This run uses the ASAP7 PDK with modified .lib files. The gates' delay, capacitance and power values were changed, so the results differ from those of the original ASAP7. The other PDK files (.lef, .gds, wire RC) are unchanged.

[config.mk]
export PLATFORM = asap7
export DESIGN_NAME = ai_cmd_encoder
export DESIGN_NICKNAME = d
export VERILOG_FILES = /design/src/rtl/ai_cmd_encoder_pkg.sv /design/src/rtl/ai_cmd_timeout.sv /design/src/rtl/ai_cmd_encoder.sv
export SDC_FILE = /design/constraint.sdc
export NUM_CORES = 1
export LEC_CHECK = 0
export BUFFER_PORTS_ARGS = -buffer_cell BUFx4_ASAP7_75t_R
export CORE_AREA = 1 1 23 23.2
export CORNER = TC
export DETAILED_ROUTE_END_ITERATION = 8
export DIE_AREA = 0 0 24 24.2
export PLACE_DENSITY = 0.64
export RECOVER_POWER = 100
export SLEW_MARGIN = 5
export SYNTH_ARGS = -nofsm -noshare
export SYNTH_HDL_FRONTEND = slang
export SYNTH_SLANG_ARGS = --single-unit
export TC_NLDM_LIB_FILES = /design/modified/asap7sc7p5t_AO_RVT_TT_nldm_211120.lib /design/modified/asap7sc7p5t_INVBUF_RVT_TT_nldm_220122.lib /design/modified/asap7sc7p5t_OA_RVT_TT_nldm_211120.lib /design/modified/asap7sc7p5t_SIMPLE_RVT_TT_nldm_211120.lib /design/modified/asap7sc7p5t_SEQ_RVT_TT_nldm_220123.lib
[constraint.sdc]
# times in ps, capacitances in fF
create_clock -name iCLK -period 320 [get_ports iCLK]
set_input_delay 32 -clock iCLK [delete_from_list [all_inputs] [get_ports iCLK]]
set_output_delay 32 -clock iCLK [all_outputs]
set_load 5 [all_outputs]
[src/rtl/ai_cmd_encoder_pkg.sv]
// ---------------------------------------------------------------------------
// ai_cmd_encoder_pkg
//   Shared definitions for the UART move-request initiator: protocol
//   constants, frame/reply lengths and the FSM state encoding.
// ---------------------------------------------------------------------------
package ai_cmd_encoder_pkg;

   localparam logic [7:0] CMD_MOVE = 8'h01;   // first byte of every frame
   localparam int         TX_BYTES = 10;      // CMD + COLOR + 8 payload bytes
   localparam int         RX_BYTES = 8;       // reply length
   localparam int         CNT_W    = 4;       // width of tx/rx byte counters

   // Counter values seen while the last byte of a phase is being handled.
   localparam logic [CNT_W-1:0] TX_LAST = CNT_W'(TX_BYTES - 1);
   localparam logic [CNT_W-1:0] RX_LAST = CNT_W'(RX_BYTES - 1);

   typedef enum logic [2:0] {
      ST_IDLE      = 3'd0,
      ST_LOAD      = 3'd1,
      ST_WAIT_IDLE = 3'd2,
      ST_WAIT_ACK  = 3'd3,
      ST_RECV      = 3'd4,
      ST_FIN       = 3'd5
   } state_e;

   // States in which the link is expected to make progress, so the
   // inactivity counter runs.
   function automatic logic is_timed(state_e s);
      return (s == ST_WAIT_IDLE) || (s == ST_WAIT_ACK) || (s == ST_RECV);
   endfunction

endpackage

[src/rtl/ai_cmd_timeout.sv]
// ---------------------------------------------------------------------------
// ai_cmd_timeout
//   Inactivity counter with synchronous clear and a terminal-count flag.
//   The counter counts while en_i is high, saturates and never wraps.
//   tc_o flags the cycle in which the count would reach TIMEOUT_CYC-1, so
//   a registered reaction to it becomes visible TIMEOUT_CYC cycles after
//   the last clear.
// Ports
//   clk_i   clock
//   rst_ni  async active-low reset
//   clr_i   clear the count to 0 (wins over counting)
//   en_i    count enable
//   tc_o    terminal-count flag (combinational from count and enable)
// ---------------------------------------------------------------------------
module ai_cmd_timeout #(
   parameter int TIMEOUT_CYC = 27_000_000
) (
   input  logic clk_i,
   input  logic rst_ni,
   input  logic clr_i,
   input  logic en_i,
   output logic tc_o
);

   localparam int               CNT_W  = $clog2(TIMEOUT_CYC);
   localparam logic [CNT_W-1:0] TC_VAL = CNT_W'(TIMEOUT_CYC - 2);

   logic [CNT_W-1:0] cnt_q, cnt_d;

   assign tc_o = en_i && (cnt_q == TC_VAL);

   always_comb begin
      cnt_d = cnt_q;
      if (clr_i) begin
         cnt_d = '0;
      end else if (en_i && !tc_o) begin
         cnt_d = cnt_q + CNT_W'(1);
      end
   end

   always_ff @(posedge clk_i or negedge rst_ni) begin
      if (!rst_ni) begin
         cnt_q <= '0;
      end else begin
         cnt_q <= cnt_d;
      end
   end

endmodule

[src/rtl/ai_cmd_encoder.sv]
// ---------------------------------------------------------------------------
// ai_cmd_encoder
//   Host-side initiator of the board's UART command protocol. On an accepted
//   iSTART it frames {CMD_MOVE, iCOLOR, iDATA} (10 bytes, MSB first), hands
//   the bytes one at a time to the UART transmitter using a Start/Done
//   handshake, then collects an 8-byte reply (MSB byte first) into oDATA.
//   Any stall in the link longer than TIMEOUT_CYC cycles aborts the
//   transaction with a oTIMEOUT pulse.
// Ports
//   iCLK, iRST_n         clock, async active-low reset
//   iSTART               one-cycle request, only honoured while idle
//   iCOLOR, iDATA        frame contents, captured on the accepted iSTART
//   oBUSY                transaction in flight
//   oDONE, oTIMEOUT      one-cycle completion / abort pulses
//   oDATA                last complete reply
//   oTXD_DATA, oTXD_Start  byte and strobe toward the transmitter
//   iTXD_Done            transmitter idle
//   iRXD_DATA, iRXD_Ready  received byte and its strobe
// ---------------------------------------------------------------------------
module ai_cmd_encoder
   import ai_cmd_encoder_pkg::*;
#(
   parameter int TIMEOUT_CYC = 27_000_000
) (
   input  logic        iCLK,
   input  logic        iRST_n,
   input  logic        iSTART,
   input  logic [7:0]  iCOLOR,
   input  logic [63:0] iDATA,
   output logic        oBUSY,
   output logic        oDONE,
   output logic        oTIMEOUT,
   output logic [63:0] oDATA,
   output logic [7:0]  oTXD_DATA,
   output logic        oTXD_Start,
   input  logic        iTXD_Done,
   input  logic [7:0]  iRXD_DATA,
   input  logic        iRXD_Ready
);

   state_e            state_q,    state_d;
   logic [79:0]       tx_shift_q, tx_shift_d;
   logic [63:0]       rx_shift_q, rx_shift_d;
   logic [CNT_W-1:0]  tx_cnt_q,   tx_cnt_d;
   logic [CNT_W-1:0]  rx_cnt_q,   rx_cnt_d;
   logic              busy_q,     busy_d;
   logic              done_q,     done_d;
   logic              tout_q,     tout_d;
   logic [63:0]       data_q,     data_d;
   logic [7:0]        txd_data_q, txd_data_d;
   logic              txd_start_q, txd_start_d;

   logic              rx_take;
   logic              tmo_clr;
   logic              tmo_tc;

   // The inactivity window restarts whenever the FSM makes progress:
   // any state change or any reply byte accepted.
   assign tmo_clr = (state_d != state_q) || rx_take;

   ai_cmd_timeout #(
      .TIMEOUT_CYC (TIMEOUT_CYC)
   ) u_timeout (
      .clk_i  (iCLK),
      .rst_ni (iRST_n),
      .clr_i  (tmo_clr),
      .en_i   (is_timed(state_q)),
      .tc_o   (tmo_tc)
   );

   // NOTE: every signal written here gets a default first, so no path
   // leaves one unassigned and no latch is inferred.
   always_comb begin
      state_d     = state_q;
      tx_shift_d  = tx_shift_q;
      rx_shift_d  = rx_shift_q;
      tx_cnt_d    = tx_cnt_q;
      rx_cnt_d    = rx_cnt_q;
      busy_d      = busy_q;
      done_d      = 1'b0;
      tout_d      = 1'b0;
      data_d      = data_q;
      txd_data_d  = txd_data_q;
      txd_start_d = 1'b0;
      rx_take     = 1'b0;

      case (state_q)
         ST_IDLE: begin
            if (iSTART) begin
               tx_shift_d = {CMD_MOVE, iCOLOR, iDATA};
               tx_cnt_d   = '0;
               busy_d     = 1'b1;
               state_d    = ST_LOAD;
            end
         end

         ST_LOAD: begin
            state_d = ST_WAIT_IDLE;
         end

         ST_WAIT_IDLE: begin
            if (tmo_tc) begin
               tout_d  = 1'b1;
               busy_d  = 1'b0;
               state_d = ST_IDLE;
            end else if (iTXD_Done) begin
               txd_data_d  = tx_shift_q[79:72];
               txd_start_d = 1'b1;
               state_d     = ST_WAIT_ACK;
            end
         end

         // The transmitter drops Done once it has taken the byte; only then
         // is the next byte presented, so Start never hits a busy transmitter.
         ST_WAIT_ACK: begin
            if (tmo_tc) begin
               tout_d  = 1'b1;
               busy_d  = 1'b0;
               state_d = ST_IDLE;
            end else if (!iTXD_Done) begin
               tx_shift_d = {tx_shift_q[71:0], 8'h00};
               tx_cnt_d   = tx_cnt_q + CNT_W'(1);
               if (tx_cnt_q == TX_LAST) begin
                  rx_cnt_d = '0;
                  state_d  = ST_RECV;
               end else begin
                  state_d  = ST_WAIT_IDLE;
               end
            end
         end

         // Timeout is tested first so it wins over a byte arriving in the
         // same cycle. The completing byte loads oDATA and raises oDONE on
         // the same edge, so oDONE trails the last strobe by one cycle.
         ST_RECV: begin
            if (tmo_tc) begin
               tout_d  = 1'b1;
               busy_d  = 1'b0;
               state_d = ST_IDLE;
            end else if (iRXD_Ready) begin
               rx_take    = 1'b1;
               rx_shift_d = {rx_shift_q[55:0], iRXD_DATA};
               rx_cnt_d   = rx_cnt_q + CNT_W'(1);
               if (rx_cnt_q == RX_LAST) begin
                  data_d  = {rx_shift_q[55:0], iRXD_DATA};
                  done_d  = 1'b1;
                  busy_d  = 1'b0;
                  state_d = ST_FIN;
               end
            end
         end

         // One dead cycle alongside the oDONE pulse; iSTART is not sampled.
         ST_FIN: begin
            state_d = ST_IDLE;
         end

         default: begin
            state_d = ST_IDLE;
         end
      endcase
   end

   // NOTE: sequential state uses non-blocking assignments so every register
   // samples the pre-edge values regardless of statement order.
   always_ff @(posedge iCLK or negedge iRST_n) begin
      if (!iRST_n) begin
         state_q     <= ST_IDLE;
         tx_shift_q  <= '0;
         rx_shift_q  <= '0;
         tx_cnt_q    <= '0;
         rx_cnt_q    <= '0;
         busy_q      <= 1'b0;
         done_q      <= 1'b0;
         tout_q      <= 1'b0;
         data_q      <= '0;
         txd_data_q  <= '0;
         txd_start_q <= 1'b0;
      end else begin
         state_q     <= state_d;
         tx_shift_q  <= tx_shift_d;
         rx_shift_q  <= rx_shift_d;
         tx_cnt_q    <= tx_cnt_d;
         rx_cnt_q    <= rx_cnt_d;
         busy_q      <= busy_d;
         done_q      <= done_d;
         tout_q      <= tout_d;
         data_q      <= data_d;
         txd_data_q  <= txd_data_d;
         txd_start_q <= txd_start_d;
      end
   end

   assign oBUSY      = busy_q;
   assign oDONE      = done_q;
   assign oTIMEOUT   = tout_q;
   assign oDATA      = data_q;
   assign oTXD_DATA  = txd_data_q;
   assign oTXD_Start = txd_start_q;

endmodule

[asap7_excerpts/config.mk]
# From asap7/config.mk (excerpt)
# A value set with ?= is a default, which the design's own settings replace.
export DONT_USE_CELLS          = *x1p*_ASAP7* *xp*_ASAP7*
export DONT_USE_CELLS          += SDF* ICG*
export PLACE_DENSITY ?= 0.60
export MIN_ROUTING_LAYER       ?= M2
export MIN_CLK_ROUTING_LAYER   ?= M4
export MAX_ROUTING_LAYER       ?= M7
[asap7_excerpts/tech.lef]
# From asap7/lef/asap7_tech_1x_201209.lef (excerpt)
LAYER M1
  TYPE ROUTING ;
  DIRECTION VERTICAL ;
  PITCH 0.036 ;
  WIDTH 0.018 ;
END M1
LAYER M2
  TYPE ROUTING ;
  DIRECTION HORIZONTAL ;
  WIDTH 0.018 ;
  PITCH 0.045 0.036 ;
END M2
LAYER M3
  TYPE ROUTING ;
  DIRECTION VERTICAL ;
  PITCH 0.036 ;
  WIDTH 0.018 ;
END M3
LAYER M4
  TYPE ROUTING ;
  DIRECTION HORIZONTAL ;
  PITCH 0.048 ;
  WIDTH 0.024 ;
END M4
LAYER M5
  TYPE ROUTING ;
  DIRECTION VERTICAL ;
  PITCH 0.048 ;
  WIDTH 0.024 ;
END M5
LAYER M6
  TYPE ROUTING ;
  DIRECTION HORIZONTAL ;
  PITCH 0.064 ;
  WIDTH 0.032 ;
END M6
LAYER M7
  TYPE ROUTING ;
  DIRECTION VERTICAL ;
  PITCH 0.064 ;
  WIDTH 0.032 ;
  TYPE ROUTING ;
  DIRECTION VERTICAL ;
END M7
# From asap7/lef/asap7sc7p5t_28_R_1x_220121a.lef (excerpt)
SITE asap7sc7p5t
  CLASS CORE ;
  SIZE 0.054 BY 0.270 ;
END asap7sc7p5t
[asap7_excerpts/setRC.tcl]
# From asap7/setRC.tcl (excerpt)
# kohm/um and fF/um, for estimates until the routed wires are extracted.
set_layer_rc -layer M2 -resistance 4.62311E-02 -capacitance 1.84542E-01
set_layer_rc -layer M3 -resistance 3.63251E-02 -capacitance 1.53955E-01
set_layer_rc -layer M4 -resistance 2.03083E-02 -capacitance 1.89434E-01
set_layer_rc -layer M5 -resistance 1.93005E-02 -capacitance 1.71593E-01
set_layer_rc -layer M6 -resistance 1.18619E-02 -capacitance 1.76146E-01
set_layer_rc -layer M7 -resistance 1.25311E-02 -capacitance 1.47030E-01
set_wire_rc -signal -resistance 3.23151E-02 -capacitance 1.73323E-01
set_wire_rc -clock -resistance 5.13971E-02 -capacitance 1.44549E-01
[asap7_excerpts/modified/cells.lib]
/* modified .lib: these are not the original PDK's values */
/* An excerpt, not the whole library; the values are the modified ones that the flow read. It holds,
   for a selection of cell families, the type with the most instances after synthesis (run 1). It
   also covers part of the worst setup path after synthesis (run 1). Delay tables are given for some
   arcs of that path, cut to the rows and columns near its slews and loads. Of an arc's conditions,
   only those that set its delay on the path are kept. Further tables are examples, with their first
   few index points only. All files have the units and conditions of the first. Everything else is
   left out. */
/* /design/modified/asap7sc7p5t_AO_RVT_TT_nldm_211120.lib (modified) */
library (asap7sc7p5t_AO_RVT_TT_nldm_211120) {
  delay_model : table_lookup;
  capacitive_load_unit (1,ff);
  leakage_power_unit : "1pW";
  time_unit : "1ps";
  voltage_unit : "1V";
  nom_voltage : 0.7;
  lu_table_template (delay_template_7x7_x1) {
    variable_1 : input_net_transition;
    variable_2 : total_output_net_capacitance;
  }
  power_lut_template (power_template_7x7_x1) {
    variable_1 : input_transition_time;
    variable_2 : total_output_net_capacitance;
  }
  cell (AO21x1_ASAP7_75t_R) {
    area : 0.08748;
    pin (Y) {
      direction : output;
      function : "(A1 * A2) + (B)";
      timing () {
        related_pin : "A1";
        timing_sense : positive_unate;
        timing_type : combinational;
        cell_fall (delay_template_7x7_x1) {
          index_1 ("10, 20");
          index_2 ("1.44, 2.88");
          values ( \
            "22.5155, 27.4155", \
            "25.5352, 30.4381" \
          );
        }
      }
    }
    pin (A1) {
      direction : input;
      capacitance : 0.789555;
    }
    pin (A2) {
      direction : input;
      capacitance : 0.809428;
    }
    pin (B) {
      direction : input;
      capacitance : 0.810447;
    }
  }
  cell (AOI21x1_ASAP7_75t_R) {
    area : 0.11664;
    leakage_power () {
      value : 90.1409;
    }
    pin (Y) {
      direction : output;
      function : "(!A1 * !B) + (!A2 * !B)";
      internal_power () {
        related_pin : "B";
        when : "(!A1 * !A2)";
        rise_power (power_template_7x7_x1) {
          index_1 ("5, 10, 20");
          index_2 ("0.36, 0.72");
          values ( \
            "0.344974, 0.350341", \
            "0.33716, 0.343837", \
            "0.336804, 0.336721" \
          );
        }
      }
    }
    pin (A1) {
      direction : input;
      capacitance : 1.57978;
    }
    pin (A2) {
      direction : input;
      capacitance : 1.36787;
    }
    pin (B) {
      direction : input;
      capacitance : 1.61081;
    }
  }
}
/* /design/modified/asap7sc7p5t_INVBUF_RVT_TT_nldm_220122.lib (modified) */
library (asap7sc7p5t_INVBUF_RVT_TT_nldm_211120) {
  lu_table_template (delay_template_7x7_x1) {
    variable_1 : input_net_transition;
    variable_2 : total_output_net_capacitance;
  }
  cell (BUFx2_ASAP7_75t_R) {
    area : 0.0729;
    leakage_power () {
      value : 125.512;
    }
    pin (Y) {
      direction : output;
      function : "A";
    }
    pin (A) {
      direction : input;
      capacitance : 0.635792;
    }
  }
  cell (BUFx4f_ASAP7_75t_R) {
    area : 0.11664;
    pin (Y) {
      direction : output;
      function : "A";
      timing () {
        related_pin : "A";
        timing_sense : positive_unate;
        timing_type : combinational;
        cell_fall (delay_template_7x7_x1) {
          index_1 ("5, 10");
          index_2 ("2.88, 5.76, 11.52");
          values ( \
            "11.5885, 13.5877, 17.0188", \
            "12.783, 14.7174, 18.163" \
          );
        }
      }
    }
    pin (A) {
      direction : input;
      capacitance : 1.19499;
    }
  }
  cell (INVx1_ASAP7_75t_R) {
    area : 0.04374;
    leakage_power () {
      value : 40.4155;
    }
    pin (Y) {
      direction : output;
      function : "!A";
      timing () {
        related_pin : "A";
        timing_sense : negative_unate;
        timing_type : combinational;
        cell_rise (delay_template_7x7_x1) {
          index_1 ("5, 10, 20");
          index_2 ("0.72, 1.44");
          values ( \
            "6.97622, 9.93966", \
            "8.78635, 11.7321", \
            "11.7091, 15.4213" \
          );
        }
      }
    }
    pin (A) {
      direction : input;
      capacitance : 0.737714;
    }
  }
}
/* /design/modified/asap7sc7p5t_OA_RVT_TT_nldm_211120.lib (modified) */
library (asap7sc7p5t_OA_RVT_TT_nldm_211120) {
  lu_table_template (delay_template_7x7_x1) {
    variable_1 : input_net_transition;
    variable_2 : total_output_net_capacitance;
  }
  cell (OA211x2_ASAP7_75t_R) {
    area : 0.11664;
    pin (Y) {
      direction : output;
      function : "(A1 * B * C) + (A2 * B * C)";
      timing () {
        related_pin : "B";
        timing_sense : positive_unate;
        timing_type : combinational;
        when : "(A1 * A2 * C)";
        cell_fall (delay_template_7x7_x1) {
          index_1 ("5, 10");
          index_2 ("1.44, 2.88");
          values ( \
            "38.2481, 42.618", \
            "40.1506, 44.5571" \
          );
        }
      }
    }
    pin (A1) {
      direction : input;
      capacitance : 0.580829;
    }
    pin (A2) {
      direction : input;
      capacitance : 0.615121;
    }
    pin (B) {
      direction : input;
      capacitance : 0.468636;
    }
    pin (C) {
      direction : input;
      capacitance : 0.4813;
    }
  }
  cell (OA21x2_ASAP7_75t_R) {
    area : 0.10206;
    leakage_power () {
      value : 177.822;
    }
    pin (Y) {
      direction : output;
      function : "(A1 * B) + (A2 * B)";
    }
    pin (A1) {
      direction : input;
      capacitance : 0.660074;
    }
    pin (A2) {
      direction : input;
      capacitance : 0.69602;
    }
    pin (B) {
      direction : input;
      capacitance : 0.681458;
    }
  }
}
/* /design/modified/asap7sc7p5t_SIMPLE_RVT_TT_nldm_211120.lib (modified) */
library (asap7sc7p5t_SIMPLE_RVT_TT_nldm_211120) {
  lu_table_template (delay_template_7x7_x1) {
    variable_1 : input_net_transition;
    variable_2 : total_output_net_capacitance;
  }
  power_lut_template (power_template_7x7_x1) {
    variable_1 : input_transition_time;
    variable_2 : total_output_net_capacitance;
  }
  cell (AND2x2_ASAP7_75t_R) {
    area : 0.08748;
    leakage_power () {
      value : 83.8802;
    }
    pin (Y) {
      direction : output;
      function : "(A * B)";
      timing () {
        related_pin : "A";
        timing_sense : positive_unate;
        timing_type : combinational;
        cell_rise (delay_template_7x7_x1) {
          index_1 ("5, 10");
          index_2 ("1.44, 2.88");
          values ( \
            "20.7989, 24.6342", \
            "22.0954, 25.9191" \
          );
        }
      }
    }
    pin (A) {
      direction : input;
      capacitance : 0.526825;
    }
    pin (B) {
      direction : input;
      capacitance : 0.573691;
    }
  }
  cell (NAND2x1_ASAP7_75t_R) {
    area : 0.08748;
    leakage_power () {
      value : 51.0919;
    }
    pin (Y) {
      direction : output;
      function : "(!A) + (!B)";
      timing () {
        related_pin : "A";
        timing_sense : negative_unate;
        timing_type : combinational;
        cell_rise (delay_template_7x7_x1) {
          index_1 ("5, 10");
          index_2 ("0.72, 1.44");
          values ( \
            "6.84889, 8.80526", \
            "7.98105, 10.0016" \
          );
        }
      }
      internal_power () {
        related_pin : "B";
        rise_power (power_template_7x7_x1) {
          index_1 ("5, 10");
          index_2 ("0.72, 1.44, 2.88");
          values ( \
            "0.217162, 0.225801, 0.232798", \
            "0.208619, 0.215387, 0.223216" \
          );
        }
      }
    }
    pin (A) {
      direction : input;
      capacitance : 1.20802;
    }
    pin (B) {
      direction : input;
      capacitance : 1.2082;
    }
  }
  cell (NOR2x1_ASAP7_75t_R) {
    area : 0.08748;
    leakage_power () {
      value : 44.3139;
    }
    pin (Y) {
      direction : output;
      function : "(!A * !B)";
      timing () {
        related_pin : "A";
        timing_sense : negative_unate;
        timing_type : combinational;
        cell_rise (delay_template_7x7_x1) {
          index_1 ("5, 10, 20");
          index_2 ("0.72, 1.44");
          values ( \
            "6.07748, 7.91469", \
            "7.06208, 8.91379", \
            "8.62534, 10.6858" \
          );
        }
      }
    }
    pin (A) {
      direction : input;
      capacitance : 0.941278;
    }
    pin (B) {
      direction : input;
      capacitance : 0.956149;
    }
  }
  cell (OR3x1_ASAP7_75t_R) {
    area : 0.08748;
    leakage_power () {
      value : 90.8836;
    }
    pin (Y) {
      direction : output;
      function : "(A) + (B) + (C)";
      timing () {
        related_pin : "A";
        timing_sense : positive_unate;
        timing_type : combinational;
        cell_fall (delay_template_7x7_x1) {
          index_1 ("20, 40, 80");
          index_2 ("1.44, 2.88");
          values ( \
            "21.9403, 25.8434", \
            "25.6055, 29.5508", \
            "31.0541, 35.1109" \
          );
        }
      }
    }
    pin (A) {
      direction : input;
      capacitance : 0.768962;
    }
    pin (B) {
      direction : input;
      capacitance : 0.718981;
    }
    pin (C) {
      direction : input;
      capacitance : 0.719352;
    }
  }
  cell (TIEHIx1_ASAP7_75t_R) {
    area : 0.04374;
    leakage_power () {
      value : 0.438416;
    }
    pin (H) {
      direction : output;
      function : "1";
    }
  }
  cell (XOR2x2_ASAP7_75t_R) {
    area : 0.16038;
    leakage_power () {
      value : 124.433;
    }
    pin (Y) {
      direction : output;
      function : "(A * !B) + (!A * B)";
      timing () {
        related_pin : "A";
        timing_sense : positive_unate;
        timing_type : combinational;
        when : "!B";
        cell_rise (delay_template_7x7_x1) {
          index_1 ("5, 10, 20");
          index_2 ("1.44, 2.88, 5.76");
          values ( \
            "19.0378, 22.2665, 27.8", \
            "20.0348, 23.2613, 28.7947", \
            "21.8833, 25.0948, 30.6089" \
          );
        }
      }
    }
    pin (A) {
      direction : input;
      capacitance : 0.966879;
    }
    pin (B) {
      direction : input;
      capacitance : 1.02063;
    }
  }
}
/* /design/modified/asap7sc7p5t_SEQ_RVT_TT_nldm_220123.lib (modified) */
library (asap7sc7p5t_SEQ_RVT_TT_nldm_220123) {
  lu_table_template (delay_template_7x7) {
    variable_1 : input_net_transition;
    variable_2 : total_output_net_capacitance;
  }
  power_lut_template (passive_power_template_7x1) {
    variable_1 : input_transition_time;
  }
  cell (DFFASRHQNx1_ASAP7_75t_R) {
    area : 0.37908;
    leakage_power () {
      value : 242.386;
    }
    pin (QN) {
      direction : output;
      function : "IQN";
      timing () {
        related_pin : "CLK";
        timing_sense : non_unate;
        timing_type : rising_edge;
        cell_fall (delay_template_7x7) {
          index_1 ("5, 10");
          index_2 ("1.44, 2.88, 5.76");
          values ( \
            "45.9251, 53.1007, 63.7098", \
            "47.2877, 54.4669, 65.0759" \
          );
        }
      }
    }
    pin (CLK) {
      direction : input;
      capacitance : 0.532334;
      internal_power () {
        when : "(!D * !RESETN * !SETN * !QN)";
        rise_power (passive_power_template_7x1) {
          index_1 ("5, 10, 20");
          values ( \
            "0.363139, 0.359187, 0.35255" \
          );
        }
      }
    }
    pin (D) {
      direction : input;
      capacitance : 0.645931;
    }
    pin (RESETN) {
      direction : input;
      capacitance : 0.850758;
    }
    pin (SETN) {
      direction : input;
      capacitance : 1.24137;
    }
    ff (IQN,IQNN) {
      clear : "!SETN";
      clocked_on : "CLK";
      next_state : "!D";
      preset : "!RESETN";
    }
  }
}
(results with the modified .lib)
Word-level counts from Yosys, hierarchy flattened --
Index checks and enable logic that the tools add are counted.
Storage, ports and cells: register bits 248, latch bits 0, memory bits (writable) 0, memory bits (read-only) 0, input port bits 85, output and inout port bits 76, word-level logic and storage cells 96, memories 0
Cells by class: add/subtract/negate cells 3, $mul 0, divide/modulo/power cells 0, magnitude comparators 0, eq/ne operators 17, shift operators 0, mux-type cells 44, bitwise logic cells 1, reduce and logical (&&, ||, !) cells 19
Operators by type and width (number):
- $mux W80 | 3
- $pmux W80 S2 | 1
- $mux W25 | 2
- $mux W4 | 8
- $mux W3 | 9
- $add A25 B1 Y25 const B | 1
- $eq A25 B25 Y1 const B | 1
- $mux W1 | 17
- $pmux W4 S2 | 2
- $pmux W3 S5 | 1
- $ne A2 B2 Y1 const B | 5
- $add A4 B1 Y4 const B | 2
- $reduce_and A4 Y1 | 2
- $eq A3 B2 Y1 const B | 2
- $reduce_and A3 Y1 | 2
- $reduce_and A6 Y1 | 1
- $reduce_bool A2 Y1 | 3
- $reduce_and A5 Y1 | 1
- $eq A4 B3 Y1 const B | 1
- $eq A4 B4 Y1 const B | 1
- $ne A2 B1 Y1 const B | 2
- $eq A3 B1 Y1 const B | 1
- $eq A3 B3 Y1 const B | 1
- $logic_not A3 Y1 | 1
- other kinds (11) | 14

Depth between registers and ports, before layout --
Gate-level depths: netlist (run 1).
depth in word-level cells 9, mapped depth 11, gate-level depth less buffers 7

Modules after synthesis --
A second synthesis (run 1) with hierarchy kept.
Second synthesis, totals: cell total of the unflattened synthesis 1164, area, all modules 182.075 um^2
By module, submodules not included:
- ai_cmd_encoder | instances 1, cells an instance 1019, area an instance 161.357 um^2, seq. area each 84.535 um^2
- ai_cmd_timeout | instances 1, cells an instance 145, area an instance 20.718 um^2, seq. area each 9.477 um^2

Least setup slack after synthesis (run 1) --
OpenSTA, ideal clock, no wires.
path type register -> register, from reg u_timeout.cnt_q[13], to reg tx_shift_q[22], setup time 19.5 ps, data arrival time 274.1 ps, required time 300.5 ps, slack 26.4 ps, cell stages (with the launch flop) 10, path buffers 3, clock period less this slack 293.6 ps, cells stage by stage DFFASRHQNx1 OR3x1 OR5x1 OR4x1 BUFx3 AO21x1 BUFx6f BUFx4f OA211x2 AOI21x1
On the way: longest elaborated chain between the ends 4
RTL lines:
- from (decl) | line ai_cmd_timeout.sv:28 | logic [CNT_W-1:0] cnt_q, cnt_d;
- from (signal assigned) | line ai_cmd_timeout.sv:45 | cnt_q <= cnt_d;
- $eq A25 B25 Y1 | line ai_cmd_timeout.sv:30 | assign tc_o = en_i && (cnt_q == TC_VAL);
- $logic_and A1 B1 Y1 | line ai_cmd_timeout.sv:30
- $ne A2 B2 Y1 (no source line)
- $reduce_and A4 Y1 (no source line)
- to (signal assigned) | line ai_cmd_encoder.sv:181 | tx_shift_q <= tx_shift_d;
- to (decl) | line ai_cmd_encoder.sv:42 | logic [79:0] tx_shift_q, tx_shift_d;
Every way passes these cells. A chain may end at the register's enable or synchronous reset.

Worst setup path after layout (run 1) --
from reg u_timeout.cnt_q[14], to reg u_timeout.cnt_q[20]
On the way: longest elaborated chain between the ends 7, elaborated cells between the ends (all ways) 16, classes of those cells add/sub (1); eq/ne (2); mux (8); reduce/logical (5)
RTL lines:
- $eq A25 B25 Y1 | line ai_cmd_timeout.sv:30
- $logic_and A1 B1 Y1 | line ai_cmd_timeout.sv:30
- $mux W3, on equally long branches | line ai_cmd_encoder.sv:136, ai_cmd_encoder.sv:102, ai_cmd_encoder.sv:116
- $pmux W3 S5 | line ai_cmd_encoder.sv:87 | case (state_q)
- $ne A3 B3 Y1 | line ai_cmd_encoder.sv:59 | assign tmo_clr = (state_d != state_q) || rx_take;
- $logic_or A1 B1 Y1 | line ai_cmd_encoder.sv:59
- $mux W25 or $reduce_bool A2 Y1 (tied branches)
Several ways; a longest one is shown, not always the timed one. The select of a mux whose other input is x is not followed.

Cells and area after synthesis (run 1), for the excerpt's cell types --
Cells by type:
- DFFASRHQNx1 | number 248, area of all instances 94.012 um^2
- NAND2x1 | number 140, area of all instances 12.247 um^2
- AOI21x1 | number 112, area of all instances 13.064 um^2
- INVx1 | number 102, area of all instances 4.461 um^2
- OA21x2 | number 73, area of all instances 7.450 um^2
- OA211x2 | number 68, area of all instances 7.932 um^2
- AND2x2 | number 59, area of all instances 5.161 um^2
- BUFx2 | number 49, area of all instances 3.572 um^2
- AO21x1 | number 40, area of all instances 3.499 um^2
- OR3x1 | number 19, area of all instances 1.662 um^2
- NOR2x1 | number 16, area of all instances 1.400 um^2
- BUFx4f | number 6, area of all instances 0.700 um^2
- XOR2x2 | number 5, area of all instances 0.802 um^2
- TIEHIx1 | number 1, area of all instances 0.044 um^2
- types not in the excerpt (16) | number 105, area of all instances 10.585 um^2
- total | number 1043, area of all instances 166.591 um^2

Slew, load and delay along the worst setup path after synthesis (run 1) --
OpenSTA, ideal clock, no wires.
Start of the path: path type register -> register, launch clock arrival 0.0 ps
Arcs:
- DFFASRHQNx1 | arc CLK->QN, edges rise->fall, slew at the input 0.0 ps, output load 3.76 fF, cell delay 55.0 ps, arrival at the output 55.0 ps
- OR3x1 | arc A->Y, edges fall->fall, slew at the input 34.5 ps, output load 2.09 fF, cell delay 26.4 ps, arrival at the output 81.3 ps
- OR5x1 | arc E->Y, edges fall->fall, slew at the input 14.1 ps, output load 3.27 fF, cell delay 40.1 ps, arrival at the output 121.4 ps
- OR4x1 | arc C->Y, edges fall->fall, slew at the input 22.6 ps, output load 0.75 fF, cell delay 26.2 ps, arrival at the output 147.6 ps
- BUFx3 | arc A->Y, edges fall->fall, slew at the input 9.4 ps, output load 8.16 fF, cell delay 17.8 ps, arrival at the output 165.4 ps
- AO21x1 | arc A1->Y, edges fall->fall, slew at the input 15.0 ps, output load 2.07 fF, cell delay 26.1 ps, arrival at the output 191.5 ps
- BUFx6f | arc A->Y, edges fall->fall, slew at the input 17.3 ps, output load 8.28 fF, cell delay 15.9 ps, arrival at the output 207.5 ps
- BUFx4f | arc A->Y, edges fall->fall, slew at the input 9.3 ps, output load 4.61 fF, cell delay 13.8 ps, arrival at the output 221.3 ps
- OA211x2 | arc B->Y, edges fall->fall, slew at the input 8.2 ps, output load 1.61 fF, cell delay 40.0 ps, arrival at the output 261.2 ps
- AOI21x1 | arc B->Y, edges fall->rise, slew at the input 17.6 ps, output load 0.65 fF, cell delay 12.8 ps, arrival at the output 274.1 ps
End of the path: data arrival time 274.1 ps, required time 300.5 ps, slack 26.4 ps

(results with the modified .lib)
==> results of run 1 <==
[report_power, final]
part | leakage [nW] | switching (W) | internal, W | total, W
logic | 89.9 | 0.000423 | 0.000393 | 0.000816
clock network | 7.39 | 0.000356 | 0.000465 | 0.000822
registers | 35.9 | 0.000167 | 0.00136 | 0.00153
[layout make-up]
cell class                      count  area share [%]
Clock buffer                       18            2.41
Clock inverter                      5           0.222
Inverter                          103            2.23
Multi-Input combinational cell    625            30.8
Sequential cell                   248            46.2
Tap cell                          162            2.32
Tie cell                          248            5.33
Timing Repair Buffer              215            10.5
[kinds of logic (layout without fill, tap and decap cells)]
kind of cell,count (synthesis),count (layout)
DFF,248,248
xor gates and xnor gates,6,6
buffers and inverters,169,341
and+or+nand+nor,301,301
AOI/OAI and AO/OA,318,318
other,1,248
[per-layer routing]
metal  GRT usage [%]  vias to the layer above
M7                 0                        -
M6                 0                        0
M5              1.70                        0
M4              1.78                       85
M3              13.2                      496
M2              15.9                     6137
M1                 -                     4031
[registers in the layout, summed over array words and instances (netlist names)]
| register | flops |
|---|---|
| u_timeout.cnt_q | 25 |
| tx_shift_q | 80 |
| oTXD_DATA | 8 |
| oTXD_Start | 1 |
| oBUSY | 1 |
| oDONE | 1 |
| rx_cnt_q | 4 |
| oTIMEOUT | 1 |
| oDATA | 64 |
| tx_cnt_q | 4 |
| rx_shift_q | 56 |
| state_q | 3 |
[repair_timing]
action	CTS	global route
hold buffers	11	1
endpoints found under the hold margin	63	1
endpoints found under the setup margin	0	2
[worst min-delay path, delay by kind of cell]
family / cells / cell delay, ps
AOI/OAI and AO/OA: 1 / 18
buffers and inverters: 2 / 26
[path summary, 6_finish.rpt]
path                       slack [ps]                start                  end
setup / recovery                    2  u_timeout.cnt_q[14]  u_timeout.cnt_q[20]
hold / removal                      7         iRXD_DATA[4]        rx_shift_q[4]
setup reg to reg                    2  u_timeout.cnt_q[14]  u_timeout.cnt_q[20]
hold reg to reg                    48       tx_shift_q[51]       tx_shift_q[51]
max in group asynchronous         129               iRST_n       tx_shift_q[39]
min in group asynchronous          26               iRST_n            oDATA[36]
[cell usage in the layout, fill, tap and decap left out, drive strengths merged]
| cell type | instances |
|---|---|
| AND2 | 59 |
| AND3 | 41 |
| AND4 | 3 |
| AO21 | 40 |
| AO32 | 2 |
| AOI21 | 112 |
| AOI211 | 1 |
| BUF | 233 |
| DFFASRHQN | 248 |
| INV | 108 |
| NAND2 | 141 |
| NAND3 | 1 |
| NOR2 | 16 |
| OA21 | 73 |
| OA211 | 68 |
| OA22 | 1 |
| OAI21 | 19 |
| OAI22 | 2 |
| OR2 | 8 |
| OR3 | 19 |
| OR4 | 9 |
| OR5 | 4 |
| TIEHI | 248 |
| XNOR2 | 1 |
| XOR2 | 5 |
[per-stage QoR]
step	cell area (um2)	utilization (%)
after floorplan	177	-
after global placement	198	41.2
after detailed placement	198	41.2
after CTS	204	42.5
after global routing	204	42.5
final	204	42.5
==> impl_metrics.json, run 1 <==
{
  "slew_violations": 0,
  "drive_above_1_share_pct": 31.1,
  "synthSimpleGateAreaFrac_pct": 16.1,
  "first_pass_iters": 4,
  "cp.required_ps": 368,
  "wl_per_cell_um": 1.97,
  "finalWirelength_um": 3200,
  "grt_pass1_wl_um": 5160,
  "synth_seq_area_share_pct": 56.4,
  "crit_chain": "OR3x1 -> OR5x1 -> OR4x1 -> BUFx3 -> AND4x1 -> OA22x2 -> BUFx3 -> OA211x2",
  "leakage_nw": 133,
  "n_antenna_cell": 0,
  "power.density_nw_per_um2": 15500,
  "post-place-cells": 1589,
  "fin_nets": 1540,
  "syn_area_um2": 167,
  "synth.most_common_cell": "DFFASRHQNx1",
  "crit_top_cell": "BUFx3",
  "synth-compound-area-share_pct": 21.0,
  "ys.flop_type": "DFFASRHQNx1",
  "end_kind": "flop",
  "drv_cap": 0,
  "htreeDepth": 1,
  "multiInputGateArea_um2": 62.7,
  "critPathBufInv": 2,
  "tritoncts": "built",
  "r2r_cells": 8,
  "synth_comb_area_leader": "compound AO/OA/AOI/OAI gates",
  "worstPathArrival_ps": 366,
  "root_buffer": "BUFx8",
  "synthToLayoutAreaGrowth_pct": 22.2,
  "total_power_w": 0.00316,
  "synthTopCellsByCount": "DFFASRHQNx1, NAND2x1, AOI21x1",
  "fin_tns_setup_ps": 0,
  "synth_cell_types": 30,
  "floorplan.core_area_um2": 479,
  "yosysTopAreaCellShare_pct": 56.4,
  "rsz0062_at_grt": "false",
  "hold-worst-slack_ps": 6.81,
  "hold_viol_final": 0,
  "final_cell_count_no_fill": 1624,
  "critPathMaxFanout": 25,
  "clkSlewWorstSetupHoldPaths_ps": 19,
  "post-cts-setup-buffers": 0,
  "min_period_ps": 318,
  "maxSlewHeadroom_pct": 36.3,
  "start_util_pct": 34.7,
  "syn_inst": 1043,
  "portBuffers": 160,
  "wl_m2_um": 1250,
  "fin_crit_sh_pct": 99.5,
  "yosysTopAreaCell": "DFFASRHQNx1",
  "fmax_mhz": 3140,
  "numCtsBuffers": 14,
  "grt_usage_pct": 6.63,
  "pre_cts_slack_ps": 13.1,
  "die_h_um": 24.2,
  "layout_setup_ws_ps": 1.59,
  "grt_max_degree": 95,
  "async_flop_share_pct": 100,
  "ant_nets": 0,
  "start_kind": "flop",
  "cts_buffer_depth": 3,
  "vias_per_cell": 6.62,
  "finClkSkew_ps": 7.65,
  "synthAdderAreaFrac_pct": 0,
  "clk_latency_ps": 57,
  "outcome": "finished, final reports clean",
  "rows": 81,
  "critPathMaxStageDelay_ps": 56,
  "ys_ff_latch": 248,
  "synth_area_leaders": "DFFASRHQNx1, AOI21x1, NAND2x1",
  "wl_m3_um": 1570,
  "avgSynthCellArea_um2": 0.160,
  "tightestPinTransition_ps": 204,
  "dieArea_um2": 581,
  "vdd_drop_max_mv": 8.77,
  "setup_violations": 0,
  "hold_path_class": "input pin to flop",
  "grt_pass1_vias": 9940,
  "cp.depth": 8,
  "seq_area_um2": 94.0,
  "vias": 10700,
  "yosys_warnings": 1,
  "wl_m4_um": 251,
  "crit_slowest_cell": "DFFASRHQNx1",
  "clkSinkCount": 248,
  "drc": 0,
  "highest_layer": "M5",
  "num_io_pins": 161,
  "critical-path-top-delay-family": "simple AND/OR/NAND/NOR gates",
  "num-fill-cells": 2354,
  "hold_path_depth": 3,
  "cts_resized": 0,
  "grt.overflow.total": 0,
  "synth_xor_area_share_pct": 0.578,
  "gp_congestion": 0.533,
  "dp_hpwl_um": 2350,
  "drt_iter0_markers": 274,
  "path_class": "flop to flop",
  "die_w_um": 24
}
Power figures use the tool's default switching activity.
==> run 2: changes to the inputs <==
CTS_BUF_LIST = BUFx4_ASAP7_75t_R   (was default)
(results with the modified .lib)
==> run 2 against run 1 <==
Compared with the run above: first-iteration DRC count shrank 0.36%; clock skew shrank 2.1 ps; via count grew 2.4%; utilization is 0.57 points higher; sequential cell count is the same; routed wire length up 2.2%; worst hold slack lost 2.2 ps.
==> impl_metrics.json, run 2 (same netlist as run 1, synthesis figures left out) <==
{
  "drc": 0,
  "final_cell_mix": "DFFASRHQNx1, TIEHIx1, BUFx4, NAND2x1, AOI21x1",
  "hold_viol_final": 0,
  "timing.rr.end": "u_timeout.cnt_q[23]",
  "p_sw_w": 0.000959,
  "drt_iter0_markers": 273,
  "cp.required_ps": 377,
  "rsz0062_at_grt": "false",
  "rows": 81,
  "floorplan.core_area_um2": 479,
  "setup_violations": 0,
  "p_int_w": 0.00227,
  "worstPathArrival_ps": 373,
  "gp_congestion": 0.533,
  "power_frac_comb_pct": 25.4,
  "post-cts-setup-buffers": 0,
  "drv_cap": 0,
  "total_power_w": 0.00323,
  "hold_path_depth": 3,
  "regMostFlops": "tx_shift_q",
  "start_util_pct": 34.7,
  "clkSinkCount": 248,
  "min_from": "iDATA[6]",
  "ant_nets": 0,
  "drive_above_1_share_pct": 33.7,
  "slew_violations": 0,
  "wl_m4_um": 298,
  "p_sw_share_pct": 29.7,
  "hold-worst-slack_ps": 4.63,
  "critPathMaxFanout": 25,
  "die_w_um": 24,
  "n_antenna_cell": 0,
  "largest_reg_flops": 80,
  "htreeDepth": 2,
  "finalWirelength_um": 3270,
  "synthToLayoutAreaGrowth_pct": 23.8,
  "cts_resized": 0,
  "seq_power_share_pct": 47.3,
  "fin_tns_setup_ps": 0,
  "fmax_mhz": 3170,
  "cts_hold_buf": 19,
  "finClkSkew_ps": 5.59,
  "maxSlewHeadroom_pct": 30.5,
  "clk_latency_ps": 64,
  "num-fill-cells": 2365,
  "fin_crit_sh_pct": 98.7,
  "root_buffer": "BUFx4",
  "grt_pass1_wl_um": 5260,
  "wl_m3_um": 1570,
  "grt.overflow.total": 0,
  "grt_pass1_vias": 10200,
  "vias_per_cell": 6.52,
  "pre_cts_slack_ps": 13.1,
  "r2r_slack_ps": 4,
  "hold_path_class": "input pin to flop",
  "portBuffers": 160,
  "fin_nets": 1584,
  "timing.rr.start": "u_timeout.cnt_q[5]",
  "wl_m2_um": 1250,
  "numCtsBuffers": 43,
  "grt_usage_pct": 6.85,
  "grt_max_degree": 95,
  "min_period_ps": 316,
  "dieArea_um2": 581,
  "dp_hpwl_um": 2350,
  "outcome": "finished, final reports clean",
  "die_h_um": 24.2,
  "vias": 11000,
  "tightestPinTransition_ps": 222,
  "first_pass_iters": 3,
  "path_class": "flop to flop",
  "layout_setup_ws_ps": 4.10,
  "end_kind": "flop",
  "clockPowerShare_pct": 27.2,
  "whs_endpoint": "tx_shift_q[6]",
  "clkSlewWorstSetupHoldPaths_ps": 13,
  "vdd_drop_max_mv": 6.56,
  "start_kind": "flop",
  "cts_buffer_depth": 3,
  "tritoncts": "built",
  "power.density_nw_per_um2": 15600,
  "r2r_cells": 8,
  "startpoint": "u_timeout.cnt_q[5]",
  "leakage_nw": 134,
  "num_io_pins": 161,
  "wl_per_cell_um": 1.93
}
[run 2: cell count changes in the layout (fill, tap and decap cells not counted), moves of 2 or more]
cell     before  now
BUFx8         6    0
BUFx16f      12    0
INVx2         0    2
BUFx2        23   38
BUFx4       159  223
INVx4         3    1
INVx1       102  107
[run 2: routing by layer]
metal / GRT usage, % / part of all wire (%)
M2: 15.9 / 38
M3: 13.3 / 48
M4: 2.55 / 9.1
M5: 2.07 / 4.3
M6: 0 / 0
M7: 0 / 0
[run 2: area by class of cell]
cell class,instances,area [um2],area share [%]
tap,162,4.72,2.29
timing repair buffer,230,22.4,10.9
clock buffer,64,6.53,3.17
clock inverter,9,0.510,0.247
inverter,103,4.55,2.20
sequential,248,94.0,45.6
multi-input combinational,625,62.7,30.4
tie,248,10.8,5.26
[run 2: power groups by stage]
stage	Clock [W]	Sequential [W]	Combinational (W)
CTS	0.000890	0.00153	0.000824
global route	0.000928	0.00154	0.000853
detailed placement	0	0.00155	0.000818
global placement	0	0.00155	0.000811
floorplan	0	0.00153	0.000668
finish	0.000878	0.00153	0.000820
[run 2: worst max-delay path by stage]
| stage | slack [ps] | end | cells past startpoint |
|---|---|---|---|
| after floorplan | 26 | tx_shift_q[22] | 9 |
| after global placement | 17 | u_timeout.cnt_q[23] | 8 |
| after detailed placement | 13 | u_timeout.cnt_q[23] | 8 |
| after CTS | 12 | u_timeout.cnt_q[23] | 8 |
| after global routing | 0.6 | u_timeout.cnt_q[23] | 8 |
| final | 4 | u_timeout.cnt_q[23] | 8 |
[run 2: per-stage QoR]
| stage | cell area, um2 | utilization (%) | cells |
|---|---|---|---|
| after floorplan | 177 | - | 1290 |
| after global placement | 198 | 41.2 | 1589 |
| after detailed placement | 198 | 41.2 | 1589 |
| after CTS | 206 | 43.0 | 1681 |
| after global routing | 206 | 43.0 | 1689 |
| final | 206 | 43.0 | 1689 |
[run 2: critical path: stages (launching register included)]
cell and delay [ps]:
DFFASRHQNx1 57, OR4x1 33, OR5x1 33, OR4x1 32, BUFx3 22, AND4x1 21, OA22x2 28, BUFx3 21
OA211x2 54
==> run 3: changes to the inputs <==
==> constraint.sdc (replaced) <==
# times in ps, capacitances in fF
create_clock -name iCLK -period 320 [get_ports iCLK]
set_input_delay 16 -clock iCLK [delete_from_list [all_inputs] [get_ports iCLK]]
set_output_delay 16 -clock iCLK [all_outputs]
set_load 5 [all_outputs]
(results with the modified .lib)
==> run 3 against run 2 <==
Compared with the run above: count of clock-buffer cells in the layout shrank 12; worst hold slack gained 1.3 ps; design area grew 2.7%; cell count grew 4.7%; sequential share of layout area shrank 1.2 points; via count grew 3.6%; total power shrank 2.2%.
==> impl_metrics.json, run 3 (same netlist as run 1, synthesis figures left out) <==
{
  "cts_buffer_depth": 3,
  "final_cell_area_um2": 212,
  "clkSinkCount": 248,
  "numCtsBuffers": 41,
  "grt_pass1_vias": 10500,
  "end_kind": "flop",
  "drc": 0,
  "final_cell_count_no_fill": 1769,
  "tritoncts": "built",
  "ant_nets": 0,
  "start_kind": "flop",
  "htreeDepth": 2,
  "gp_congestion": 0.537,
  "hold_viol_final": 0,
  "rsz0062_at_grt": "false",
  "fin_tns_setup_ps": 0,
  "n_antenna_cell": 0,
  "fin_nets": 1671,
  "die_w_um": 24,
  "cts_resized": 0,
  "dieArea_um2": 581,
  "hold_path_class": "input pin to flop",
  "cp.required_ps": 366,
  "post-place-cells": 1590,
  "wl_per_cell_um": 1.90,
  "maxSlewHeadroom_pct": 17.6,
  "rows": 81,
  "grt.overflow.total": 0,
  "start_util_pct": 34.7,
  "drv_cap": 0,
  "first_pass_iters": 4,
  "die_h_um": 24.2,
  "clkSlewWorstSetupHoldPaths_ps": 14,
  "vdd_drop_max_mv": 5.97,
  "grt_usage_pct": 7.03,
  "grt_pass1_wl_um": 5410,
  "tightestPinTransition_ps": 264,
  "num-fill-cells": 2346,
  "num_io_pins": 161,
  "min_period_ps": 312,
  "power.density_nw_per_um2": 14900,
  "largest_reg_flops": 80,
  "final_core_util_pct": 44.2,
  "setup_violations": 0,
  "drive_above_1_share_pct": 37.0,
  "leakage_nw": 139,
  "outcome": "finished, final reports clean",
  "slew_violations": 0,
  "fmax_mhz": 3200,
  "grt_max_degree": 95,
  "critPathMaxFanout": 22,
  "path_class": "flop to flop",
  "clk_latency_ps": 65,
  "drt_iter0_markers": 294,
  "synthToLayoutAreaGrowth_pct": 27.1,
  "dpl_cell_area_um2": 198,
  "vias": 11400,
  "hold-worst-slack_ps": 5.90,
  "worstPathArrival_ps": 359,
  "root_buffer": "BUFx4",
  "finClkSkew_ps": 5.96,
  "final_cell_mix": "DFFASRHQNx1, TIEHIx1, BUFx4, NAND2x1, BUFx2",
  "dp_hpwl_um": 2340,
  "vias_per_cell": 6.45,
  "fin_crit_sh_pct": 97.5,
  "portBuffers": 160,
  "finalWirelength_um": 3360,
  "regMostFlops": "tx_shift_q",
  "floorplan.core_area_um2": 479
}
-- run 3: per-layer routing --
metal | vias up | part of all wire [%] | track usage, % | wire length [um]
M2 | 6384 | 39 | 16.5 | 1310
M4 | 119 | 8.5 | 2.34 | 287
M6 | 0 | 0 | 0 | 0
M5 | 0 | 4.0 | 1.92 | 136
M3 | 598 | 48 | 13.9 | 1630
M7 | - | 0 | 0 | 0
M1 | 4307 | - | - | -
-- run 3: what timing repair did --
action,CTS,global route
hold endpoints to repair,158,0
hold buffers,115,0
setup buffers,0,0
-- run 3: report_power, final --
part	switching, W	internal (W)	leakage (nW)
clock	0.000360	0.000421	6.18
sequential	0.000168	0.00136	35.9
combinational	0.000431	0.000417	96.9
total	0.000958	0.00220	139
-- run 3: per-stage QoR --
stage	setup WS, ps	power (W)
global placement	17.4	0.00236
global route	1.13	0.00325
detailed placement	14.4	0.00237
CTS	12.7	0.00318
floorplan	26.4	0.00220
finish	7.85	0.00316
-- run 3: path summary, 6_finish.rpt --
kind	startpoint	to	slack [ps]	depth (start not counted)
max in group asynchronous	iRST_n	oDATA[1]	196	6
min in group asynchronous	iRST_n	rx_shift_q[33]	22	6
worst max-delay path	u_timeout.cnt_q[4]	oDATA[42]	8	9
worst min-delay path	iDATA[54]	tx_shift_q[54]	6	5
worst max register to register	u_timeout.cnt_q[4]	oDATA[42]	8	9
worst min register to register	tx_shift_q[45]	tx_shift_q[45]	48	1
-- run 3: critical path: stages (launching register included) --
cell,delay (ps)
DFFASRHQNx1,56
OR4x1,33
OR5x1,33
OR4x1,33
BUFx6f,19
NAND2x2,22
INVx4,24
BUFx6f,24
NAND2x1,11
OA21x2,24
-- run 3: layout make-up --
cell class                      count  area (um2)  area share (%)
Clock buffer                       52        5.31            2.51
Clock inverter                     12       0.685           0.324
Inverter                          103        4.55            2.15
Multi-Input combinational cell    625        62.7            29.6
Sequential cell                   248        94.0            44.4
Tap cell                          162        4.72            2.23
Tie cell                          248        10.8            5.12
Timing Repair Buffer              319        29.0            13.7
